[src/rtl/fifo_pkg.sv]
`default_nettype none
// +----------------------------------------------------------------------+
// | fifo_pkg : shared types and constants for the FIFO stream reader     |
// | Revision : 1.0                                                       |
// +----------------------------------------------------------------------+
package fifo_pkg;

  localparam int c_idx_w = 8;

  typedef enum logic [1:0] {
    EMPTY = 2'd0,
    ONE   = 2'd1,
    TWO   = 2'd2
  } occ_e;

  function automatic logic [1:0] occ_count(input occ_e occ);
    return logic'(occ == ONE) ? 2'd1 : ((occ == TWO) ? 2'd2 : 2'd0);
  endfunction

endpackage
`default_nettype wire

[src/rtl/stream_skid_buf.sv]
`default_nettype none
// +----------------------------------------------------------------------+
// | stream_skid_buf : 2-entry in-order output buffer (head/tail)         |
// | Revision : 1.0                                                       |
// +----------------------------------------------------------------------+
module stream_skid_buf
  import fifo_pkg::*;
#(
  parameter int WIDTH = 4
) (
  input  logic             clk_i,
  input  logic             rst_i,
  input  logic             push_i,
  input  logic [WIDTH-1:0] push_data_i,
  input  logic             pop_i,
  output logic [WIDTH-1:0] data_o,
  output logic             valid_o,
  output occ_e             occ_o
);

  logic [WIDTH-1:0] r_head;
  logic [WIDTH-1:0] r_tail;
  occ_e             r_occ;
  logic             w_pop;

  assign w_pop = pop_i && (r_occ != EMPTY);

  always_ff @(posedge clk_i or posedge rst_i) begin
    if (rst_i) begin
      r_occ  <= EMPTY;
      r_head <= '0;
      r_tail <= '0;
    end else begin
      case (r_occ)
        EMPTY: begin
          if (push_i) begin
            r_head <= push_data_i;
            r_occ  <= ONE;
          end
        end
        ONE: begin
          if (push_i && w_pop) begin
            r_head <= push_data_i;
          end else if (push_i) begin
            r_tail <= push_data_i;
            r_occ  <= TWO;
          end else if (w_pop) begin
            r_occ <= EMPTY;
          end
        end
        TWO: begin
          // The reader never issues a read at TWO, so a push here only ever pairs with a pop.
          if (w_pop) begin
            r_head <= r_tail;
            if (push_i) r_tail <= push_data_i;
            else        r_occ  <= ONE;
          end
        end
        default: r_occ <= EMPTY;
      endcase
    end
  end

  assign data_o  = r_head;
  assign valid_o = (r_occ != EMPTY);
  assign occ_o   = r_occ;

endmodule
`default_nettype wire

[src/rtl/fifo_stream_reader.sv]
`default_nettype none
// +----------------------------------------------------------------------+
// | fifo_stream_reader : FIFO-to-stream bridge with packet SOP/EOP       |
// | Option: FIFO_STREAM_READER_STATS_EN adds pkt_cnt_o                   |
// | Revision : 1.0                                                       |
// +----------------------------------------------------------------------+
module fifo_stream_reader
  import fifo_pkg::*;
#(
  parameter int WIDTH   = 4,
  parameter int PKT_LEN = 4
) (
  input  logic             clk_i,
  input  logic             rst_i,
  input  logic             fifo_empty_i,
  input  logic [WIDTH-1:0] fifo_data_i,
  output logic             fifo_rd_req_o,
  output logic [WIDTH-1:0] src_data_o,
  output logic             src_valid_o,
  input  logic             src_ready_i,
  output logic             src_sop_o,
`ifdef FIFO_STREAM_READER_STATS_EN
  output logic [15:0]      pkt_cnt_o,
`endif
  output logic             src_eop_o
);

  localparam logic [c_idx_w-1:0] c_last_idx = c_idx_w'(PKT_LEN - 1);

  occ_e               w_occ;
  logic               w_pop;
  logic               w_rd_req;
  logic [2:0]         w_load;
  logic               r_inflight;
  logic               r_armed;
  logic [c_idx_w-1:0] r_idx;

  stream_skid_buf #(
    .WIDTH (WIDTH)
  ) u_buf (
    .clk_i       (clk_i),
    .rst_i       (rst_i),
    .push_i      (r_inflight),
    .push_data_i (fifo_data_i),
    .pop_i       (src_ready_i),
    .data_o      (src_data_o),
    .valid_o     (src_valid_o),
    .occ_o       (w_occ)
  );

  assign w_pop = src_valid_o && src_ready_i;

  // Crediting this cycle's pop keeps one word per cycle across the 2-cycle read latency.
  assign w_load   = 3'(occ_count(w_occ)) + 3'(r_inflight) - 3'(w_pop);
  assign w_rd_req = r_armed && !fifo_empty_i && (w_occ != TWO) && (w_load < 3'd2);

  assign fifo_rd_req_o = w_rd_req;
  assign src_sop_o     = src_valid_o && (r_idx == '0);
  assign src_eop_o     = src_valid_o && (r_idx == c_last_idx);

  always_ff @(posedge clk_i or posedge rst_i) begin
    if (rst_i) begin
      r_armed    <= 1'b0;
      r_inflight <= 1'b0;
      r_idx      <= '0;
    end else begin
      r_armed    <= 1'b1;
      r_inflight <= w_rd_req;
      if (w_pop) begin
        if (r_idx == c_last_idx) r_idx <= '0;
        else                     r_idx <= r_idx + 1'b1;
      end
    end
  end

`ifdef FIFO_STREAM_READER_STATS_EN
  logic [15:0] r_pkt_cnt;

  always_ff @(posedge clk_i or posedge rst_i) begin
    if (rst_i)                  r_pkt_cnt <= '0;
    else if (w_pop && src_eop_o) r_pkt_cnt <= r_pkt_cnt + 16'd1;
  end

  assign pkt_cnt_o = r_pkt_cnt;
`endif

endmodule
`default_nettype wire
[config.mk]
export PLATFORM = ihp-sg13g2
export DESIGN_NAME = fifo_stream_reader
export DESIGN_NICKNAME = d
export VERILOG_FILES = /design/src/rtl/fifo_pkg.sv /design/src/rtl/stream_skid_buf.sv /design/src/rtl/fifo_stream_reader.sv
export SDC_FILE = /design/constraint.sdc
export NUM_CORES = 1
export LEC_CHECK = 0
export BUFFER_PORTS_ARGS = -buffer_cell sg13g2_buf_2
export CORE_MARGIN = 35
export CORE_UTILIZATION = 40
export DETAILED_ROUTE_END_ITERATION = 8
export PLACE_DENSITY = 0.61
export SLEW_MARGIN = 20
export SYNTH_ARGS = -nofsm -noshare
export SYNTH_HDL_FRONTEND = slang
export SYNTH_SLANG_ARGS = --single-unit
[constraint.sdc]
create_clock -name clk_i -period 2.7 [get_ports clk_i]
set_input_delay 0.405 -clock clk_i [delete_from_list [all_inputs] [get_ports clk_i]]
set_output_delay 0.405 -clock clk_i [all_outputs]
set_load 0.02 [all_outputs]
==> results of run 1 <==
-- kinds of logic (layout without fill, tap and decap cells) --
logic type             count (synthesis)  count (layout)
buffers and inverters                  5              27
XOR/XNOR                               7               7
AO/OA/AOI/OAI                          9               9
other                                  1               1
multiplexers                          12              12
flip-flops                            20              20
AND/OR/NAND/NOR                       27              27
-- metrics by stage --
step,hold WS (ns),total power [mW],worst slack [ns],instances,util [%]
CTS,0.2934,0.8228,1.200,103,47.96
detailed placement,0.2750,0.7262,1.276,98,46.81
floorplan,0.2610,0.6739,1.467,81,-
finish,0.2877,0.8110,1.223,103,47.96
global route,0.3110,0.8506,1.074,103,47.96
global placement,0.2733,0.7215,1.323,98,46.81
-- synth_stat cells (3+ instances only) --
cell type | number | area (µm²)
inv_1 | 4 | 21.77
mux2_1 | 12 | 217.7
o21ai_1 | 4 | 36.29
dfrbpq_1 | 20 | 979.8
nand2b_1 | 3 | 27.22
nand2_1 | 4 | 29.03
xnor2_1 | 5 | 72.58
nand3_1 | 3 | 27.22
nor2b_1 | 3 | 27.22
a21oi_1 | 3 | 27.22
nor2_1 | 4 | 29.03
-- area by class of cell --
class | instances | area [µm²]
tie | 1 | 7.258
sequential | 20 | 979.8
clock buffer | 5 | 45.36
inverter | 4 | 21.77
timing repair buffer | 18 | 157.9
multi-input combinational | 55 | 667.7
fill | 225 | 2039
-- routing by layer --
metal	share of wire [%]	vias up
Metal2	47	274
Metal3	53	2
Metal1	-	336
Metal4	0.11	0
Metal5	0	-
-- sequential cells by signal, summed over array words and instances, names as in the netlist --
name	cells
u_buf.occ_o	2
r_inflight	1
r_idx	8
r_armed	1
u_buf.r_tail	4
u_buf.data_o	4
-- final timing paths --
kind / startpoint / to / slack [ns] / cells past startpoint
setup reg to reg: u_buf.occ_o[1] / r_idx[7] / 1.61 / 5
setup / recovery: r_idx[6] / src_sop_o / 1.22 / 5
max in group asynchronous: rst_i / r_idx[4] / 1.84 / 3
hold / removal: r_idx[7] / r_idx[7] / 0.29 / 1
hold reg to reg: r_idx[7] / r_idx[7] / 0.29 / 1
min in group asynchronous: rst_i / u_buf.data_o[1] / 0.58 / 2
-- power by group through the flow --
| stage | combinational [mW] | sequential [mW] | clock [mW] |
|---|---|---|---|
| after CTS | 0.152 | 0.568 | 0.103 |
| after detailed placement | 0.151 | 0.575 | 0 |
| after global routing | 0.162 | 0.575 | 0.114 |
| after global placement | 0.150 | 0.572 | 0 |
| final | 0.146 | 0.567 | 0.0972 |
| after floorplan | 0.0970 | 0.577 | 0 |
==> impl_metrics.py, run 1 <==
metrics = {
    "critical_path": {
        "critPathTopFamily": "simple AND/OR/NAND/NOR gates",
        "path_max_fanout": 3,
        "crit_type": "flip-flop to output pin",
        "start_kind": "flip-flop",
        "cp_slowest_stage_delay_ns": 0.21,
        "path_cells": "nor4_1, nor2b_1, nand3_1, nor3_1, buf_2",
        "crit_required_ns": 2.30,
        "critPathBufInv": 1,
        "end_kind": "output pin",
        "critPathSlowestCell": "dfrbpq_1",
        "critPathArrivalTime_ns": 1.07,
    },
    "global_route": {
        "grt_usage_pct": 2.184,
        "metal4_usage_pct": 0,
        "gr-total-overflow": 0,
        "metal3_usage_pct": 4.230,
        "use_metal2_pct": 4.511,
        "grt_pass1_wl_mm": 4.168,
        "first_global_vias": 693,
        "grt.busiest_layer": "Metal2",
        "antenna_found_initial": 0,
        "grt_max_degree": 9,
    },
    "layout": {
        "layout_common_cells": "buf_2, dfrbpq_1, mux2_1",
        "final_nets": 113,
        "stdcell_area_um2": 1880,
        "antenna_cells": 0,
        "drive_above_1_share_pct": 23.30,
        "area_growth_pct": 10.57,
    },
    "power_and_ir_drop": {
        "internal_power_mw": 0.6430,
        "p_comb_share_pct": 18.1,
        "peakVddDrop_v": 0.003064,
        "p_sw_mw": 0.1679,
        "netSwitchingFraction_pct": 20.70,
        "power_density_nw_per_um2": 431.5,
        "p_clk_share_pct": 12.0,
        "p_seq_share_pct": 70.0,
        "p_leak_nw": 136.8,
    },
    "clocking": {
        "clkTransAtPathRegs_ns": 0.06,
        "post_cts_resized": 0,
        "clk-insertion-delay-late_ns": 0.19,
        "cts_tree": "built",
        "cts_buffers": 5,
        "ctsHoldBuffers": 0,
        "clock_path_buffers": 2,
        "cts.sinks": 20,
        "cts_max_level": 2,
        "cts_setup_buffers": 0,
        "root_buffer": "buf_2",
    },
    "timing": {
        "maxSlewViolCount": 0,
        "fin_crit_sh_pct": 54.71,
        "fin_crit_ns": 1.477,
        "finalSetupViolCount": 0,
        "hold_viol_final": 0,
        "max-slew-margin-rel_pct": 88.30,
        "finClkSkew_ns": 0.003424,
        "worst_slew_pin_slew_ns": 0.2934,
        "drv_fanout": 0,
        "max_freq_ghz": 0.6770,
        "grt_setup_unrepaired": "no",
        "tns_ns": 0,
    },
    "die": {
        "taps": 0,
        "start_util_pct": 43.38,
        "ios": 16,
        "coreArea_um2": 3919,
        "rows": 16,
        "die_area_um2": 18280,
        "die_y_um": 135.2,
        "die_w_um": 135.2,
    },
    "routing": {
        "wl_per_cell_um": 26.13,
        "ant_nets": 0,
        "drt_iter0_drc": 27,
        "wl_metal2_mm": 1.253,
        "dr_wl_metal3_mm": 1.434,
        "vias": 612,
        "viasPerCell": 5.942,
        "first_pass_iters": 4,
        "drc": 0,
        "routed_wl_mm": 2.691,
        "wl_metal4_um": 3,
    },
    "yosys": {
        "synthXorXnorAreaFrac_pct": 5.977,
        "ys.flop_type": "dfrbpq_1",
        "synthSimpleGateAreaFrac_pct": 15.37,
        "muxShareOfSynthArea_pct": 12.81,
        "yosys_warnings": 1,
        "yosysSeqAreaShare_pct": 57.63,
        "netlist_instances": 81,
        "ys_types": 23,
        "synth_comb_area_leader": "simple AND/OR/NAND/NOR gates",
        "synth_area_um2": 1700,
        "synth-compound-area-share_pct": 5.121,
        "syn_avg_cell_area_um2": 20.99,
        "ys_seq_elements": 20,
        "syn_nets": 89,
    },
    "placement": {
        "dpl_cell_area_um2": 1834,
        "gp_congestion": 0.4782,
        "place_hpwl_mm": 2.130,
        "io_buffer_count": 15,
    },
    "flow_run": {
        "max-cap-violations": 0,
    },
    "worst_hold_path": {
        "hp-class": "flip-flop to flip-flop",
    },
    "outcome": {
        "status": "complete, no violations",
    },
}
(Power assumes the default switching activity.)
==> inputs of run 2 (changes only) <==
Clock period 2.7 ns to 1.5 ns, I/O delays scaled along.
==> impl_metrics.py, run 2 (synthesis gave the netlist of run 1 again) <==
metrics = {
    "outcome": {
        "status": "complete, no violations",
    },
    "power_and_ir_drop": {
        "p_seq_share_pct": 70.1,
        "power_mw": 1.457,
        "netSwitchingFraction_pct": 20.57,
        "peakVddDrop_v": 0.002798,
        "p_clk_share_pct": 11.8,
        "p_leak_nw": 137.2,
        "power_density_nw_per_um2": 775.3,
        "p_comb_share_pct": 18.0,
        "internal_power_mw": 1.157,
        "p_sw_mw": 0.2998,
    },
    "global_route": {
        "gr-total-overflow": 0,
        "grt_max_degree": 9,
        "antenna_found_initial": 0,
        "grt_pass1_wl_mm": 4.233,
        "first_global_vias": 701,
        "grt_usage_pct": 2.222,
    },
    "routing": {
        "first_pass_iters": 4,
        "wl_per_cell_um": 26.13,
        "vias": 620,
        "drt_iter0_drc": 27,
        "routed_wl_mm": 2.691,
        "viasPerCell": 6.019,
        "drc": 0,
        "ant_nets": 0,
    },
    "timing": {
        "finClkSkew_ns": 0.004235,
        "timing.final.ws_setup_ns": 0.2398,
        "hold_viol_final": 0,
        "drv_fanout": 0,
        "finalSetupViolCount": 0,
        "fin_crit_ns": 1.260,
        "fin_crit_sh_pct": 84.01,
        "max_freq_ghz": 0.7935,
        "worst_slew_pin_slew_ns": 0.2632,
        "tns_ns": 0,
        "grt_setup_unrepaired": "no",
        "max-slew-margin-rel_pct": 89.50,
        "maxSlewViolCount": 0,
    },
    "die": {
        "taps": 0,
        "ios": 16,
        "die_area_um2": 18280,
        "start_util_pct": 43.38,
        "coreArea_um2": 3919,
        "rows": 16,
        "die_w_um": 135.2,
        "die_y_um": 135.2,
    },
    "layout": {
        "area_growth_pct": 10.57,
        "layout_common_cells": "buf_2, dfrbpq_1, mux2_1",
        "drive_above_1_share_pct": 23.30,
        "final_nets": 113,
        "largest_register": "r_idx",
        "final_cells": 103,
        "postLayoutCoreUtil_pct": 47.96,
        "largest_register_ffs": 8,
        "antenna_cells": 0,
    },
    "clocking": {
        "root_buffer": "buf_2",
        "clock_path_buffers": 2,
        "cts_setup_buffers": 0,
        "cts_buffers": 5,
        "cts.sinks": 20,
        "clk-insertion-delay-late_ns": 0.19,
        "clkTransAtPathRegs_ns": 0.06,
        "cts_tree": "built",
        "ctsHoldBuffers": 0,
        "cts_max_level": 2,
        "post_cts_resized": 0,
    },
    "placement": {
        "gp_congestion": 0.4839,
        "dpl.cell_count": 98,
        "preCtsSetupSlack_ns": 0.4205,
        "place_hpwl_mm": 2.122,
        "io_buffer_count": 15,
    },
    "worst_hold_path": {
        "hold_depth": 3,
        "hp-class": "primary input to flip-flop",
        "hp-start": "fifo_empty_i",
    },
    "critical_path": {
        "crit_type": "flip-flop to output pin",
        "end_kind": "output pin",
        "rr_startpoint": "u_buf.occ_o[1]",
        "reg2regPathDepth": 4,
        "crit_required_ns": 1.27,
        "path_max_fanout": 3,
        "critPathArrivalTime_ns": 1.04,
        "start_kind": "flip-flop",
        "cp-startpoint": "r_idx[6]",
    },
    "flow_run": {
        "max-cap-violations": 0,
    },
}
run 2: power by group through the flow:
stage | Sequential, mW | Combinational (mW) | Clock [mW]
detailed placement | 1.04 | 0.267 | 0
floorplan | 1.04 | 0.175 | 0
global placement | 1.03 | 0.270 | 0
CTS | 1.02 | 0.271 | 0.184
finish | 1.02 | 0.263 | 0.172
global route | 1.03 | 0.294 | 0.202
run 2: cell type report:
class	instances	area (µm²)
fillers	223	2039
inverters	4	21.77
tie cells	1	7.258
clock buffers	5	45.36
repair buffers	18	157.9
multi-input cells	55	667.7
flip-flops and latches	20	979.8
run 2: path summary, 6_finish.rpt:
kind	to	slack [ns]
setup / recovery	src_sop_o	0.24
hold / removal	r_inflight	0.22
setup reg to reg	u_buf.data_o[3]	0.46
hold reg to reg	r_inflight	0.29
max in group asynchronous	r_idx[6]	0.81
min in group asynchronous	u_buf.occ_o[1]	0.38
run 2: worst max-delay path: stages (launching register included):
cell      delay [ns]
dfrbpq_1        0.21
nor4_1          0.15
nor2b_1         0.15
nand3_1         0.12
nor3_1          0.10
buf_2           0.13
run 2: metrics by stage:
step,hold slack [ns],area (µm²)
detailed placement,0.2776,1834
CTS,0.2089,1880
global route,0.2033,1880
floorplan,0.2610,1700
global placement,0.2737,1834
finish,0.2157,1880
run 2: metal layers:
layer | global-route usage [%] | wire (µm)
Metal2 | 4.412 | 1131
Metal3 | 4.446 | 1535
Metal4 | 0 | 23
Metal5 | 0 | 0
==> inputs of run 3 (changes only) <==
Settings changed: ABC_AREA set to 1, PLACE_DENSITY 0.61 to 0.63.
Clock period 1.5 ns to 1.11 ns, I/O delays scaled along.
==> impl_metrics.py, run 3 <==
metrics = {
    "outcome": {
        "status": "complete, no violations",
    },
    "die": {
        "rows": 16,
        "ios": 16,
        "die_area_um2": 18380,
        "die_w_um": 135.6,
        "start_util_pct": 43.57,
        "taps": 0,
        "coreArea_um2": 3948,
        "die_y_um": 135.6,
    },
    "layout": {
        "largest_register_ffs": 8,
        "final-seq-area_um2": 987.0,
        "fillers": 242,
        "final_nets": 148,
        "antenna_cells": 0,
        "area_growth_pct": 19.83,
        "mostFrequentLayoutCell": "buf_2",
        "multiInputGateArea_um2": 675.0,
        "drive_above_1_share_pct": 28.99,
        "layout_common_cells": "buf_2, nor2_1, dfrbpq_1",
        "postLayoutCoreUtil_pct": 52.21,
        "largest_register": "r_idx",
    },
    "timing": {
        "hold_viol_final": 0,
        "drv_fanout": 0,
        "finalSetupViolCount": 0,
        "finClkSkew_ns": 0.004681,
        "fin_crit_ns": 1.065,
        "grt_setup_unrepaired": "yes",
        "tns_ns": 0,
        "max_freq_ghz": 0.9388,
        "maxSlewViolCount": 0,
        "max-slew-margin-rel_pct": 91.24,
        "worst_slew_pin_slew_ns": 0.2195,
        "fin_crit_sh_pct": 95.97,
    },
    "global_route": {
        "antenna_found_initial": 0,
        "grt.busiest_layer": "Metal2",
        "grt_max_degree": 9,
        "grt_pass1_wl_mm": 4.449,
        "gr-total-overflow": 0,
        "first_global_vias": 746,
        "metal3_usage_pct": 3.902,
        "grt_usage_pct": 2.340,
        "use_metal2_pct": 5.634,
        "metal4_usage_pct": 0,
    },
    "yosys": {
        "ys_seq_elements": 20,
        "yosysTopAreaCell": "dfrbpq_1",
        "synth_top_cell_area_share_pct": 56.96,
        "yosys-top-cells-count": "dfrbpq_1, nor2_1, a21oi_1, inv_1, nand2_1",
        "netlist_instances": 106,
        "syn_avg_cell_area_um2": 16.23,
        "synth_area_um2": 1720,
        "ys.flop_type": "dfrbpq_1",
        "synth_area_leaders": "dfrbpq_1, a21oi_1, nor2_1",
        "syn_nets": 114,
        "ys_types": 20,
        "yosysSeqAreaShare_pct": 56.96,
        "yosysMostFrequentCell": "dfrbpq_1",
        "yosys_warnings": 1,
    },
    "routing": {
        "first_pass_iters": 4,
        "wl_per_cell_um": 21.97,
        "viasPerCell": 5.565,
        "drt_iter0_drc": 46,
        "vias": 768,
        "drc": 0,
        "ant_nets": 0,
        "routed_wl_mm": 3.032,
    },
    "critical_path": {
        "crit_type": "flip-flop to output pin",
        "cp_slowest_stage_delay_ns": 0.22,
        "end_kind": "output pin",
        "crit_top_cell": "nand2_2",
        "path_cells": "buf_1, inv_1, nand2_1, nand2_2, nand2_2, and2_2, buf_8",
        "critPathTopFamily": "simple AND/OR/NAND/NOR gates",
        "start_kind": "flip-flop",
        "crit_required_ns": 0.94,
        "critPathBufInv": 3,
        "path_max_fanout": 5,
        "critPathSlowestCell": "dfrbpq_2",
        "critPathArrivalTime_ns": 0.90,
    },
    "power_and_ir_drop": {
        "power_density_nw_per_um2": 934.1,
        "peakVddDrop_v": 0.007134,
        "p_leak_nw": 126.2,
    },
    "clocking": {
        "clock_path_buffers": 2,
        "cts_tree": "built",
        "root_buffer": "buf_2",
        "ctsHoldBuffers": 0,
        "cts_buffers": 5,
        "cts.sinks": 20,
        "clk-insertion-delay-late_ns": 0.19,
        "cts_max_level": 2,
        "clkTransAtPathRegs_ns": 0.06,
    },
    "placement": {
        "io_buffer_count": 15,
        "place_hpwl_mm": 2.246,
        "gp_congestion": 0.4833,
    },
    "flow_run": {
        "max-cap-violations": 0,
    },
    "worst_hold_path": {
        "hp-class": "primary input to flip-flop",
    },
}
==> run 3: cell types whose count changed after synthesis, moves of 3 or more <==
cell,delta
nor2_1,+14
a21oi_1,+12
inv_1,+11
mux2_1,-11
nand2_1,+5
nand2_2,+3
nand2b_1,-3
o21ai_1,-3
==> run 3: final cells by class <==
cell class	instances	area share, %
repair buffers	27	12.68
tie cells	1	0.3521
inverters	15	4.137
flip-flops and latches	20	47.89
multi-input cells	70	32.75
clock buffers	5	2.201
==> run 3: cells by family (layout without fill, tap and decap cells) <==
family,count (synthesis),after routing,share of synthesized area [%]
flops,20,20,56.96
simple gates,48,48,24.16
other cells,1,1,0.4219
mux,1,1,1.055
compound gates,16,16,8.439
xor+xnor,5,5,4.219
buf+inv,15,47,4.747
==> run 3: routing by layer <==
layer / part of all wire [%] / up-vias / wire length (µm)
Metal1: - / 419 / -
Metal2: 55 / 340 / 1668
Metal3: 43 / 9 / 1306
Metal4: 1.8 / 0 / 56
Metal5: 0 / - / 0
==> run 3: repair_timing <==
action                                  4_1_cts  5_1_grt
pin swaps                                     0        6
gates cloned                                  0        0
setup buffers                                 0        8
endpoints found under the setup margin        2        3
resized for setup                             3        9
==> run 3: where the power goes <==
group	switching [mW]	internal, mW
clock	0.149	0.0896
combinational	0.199	0.173
sequential	0.0859	1.23
total	0.434	1.49
==> run 3: stage by stage <==
stage	hold WS (ns)	area, µm²	instances	setup WS [ns]	total power, mW
5_1_grt	0.1402	2061	138	-0.04823	2.024
2_1_floorplan	0.2692	1720	106	0.1502	1.545
4_1_cts	0.1459	1970	130	0.002622	1.902
3_3_place_gp	0.2831	1909	125	0.2094	1.652
3_5_place_dp	0.2858	1909	125	0.1883	1.663
6_report	0.1578	2061	138	0.04478	1.925
==> run 3: worst reg2reg max path: stages (launching register included) <==
cell	delay, ns
dfrbpq_1	0.25
nand2_2	0.11
nor2b_2	0.10
nand3_1	0.18
nor2b_2	0.09
nor2b_1	0.05
nor2_1	0.05
==> run 3: worst paths after layout <==
path / startpoint / to / slack, ns / cells past startpoint
min in group asynchronous: rst_i / r_idx[4] / 0.35 / 2
worst max register to register: r_idx[0] / r_idx[7] / 0.17 / 6
worst max-delay path: u_buf.occ_o[1] / fifo_rd_req_o / 0.04 / 7
worst min-delay path: fifo_data_i[3] / u_buf.r_tail[3] / 0.16 / 3
worst min register to register: u_buf.r_tail[2] / u_buf.r_tail[2] / 0.30 / 2
max in group asynchronous: rst_i / r_idx[0] / 0.59 / 3
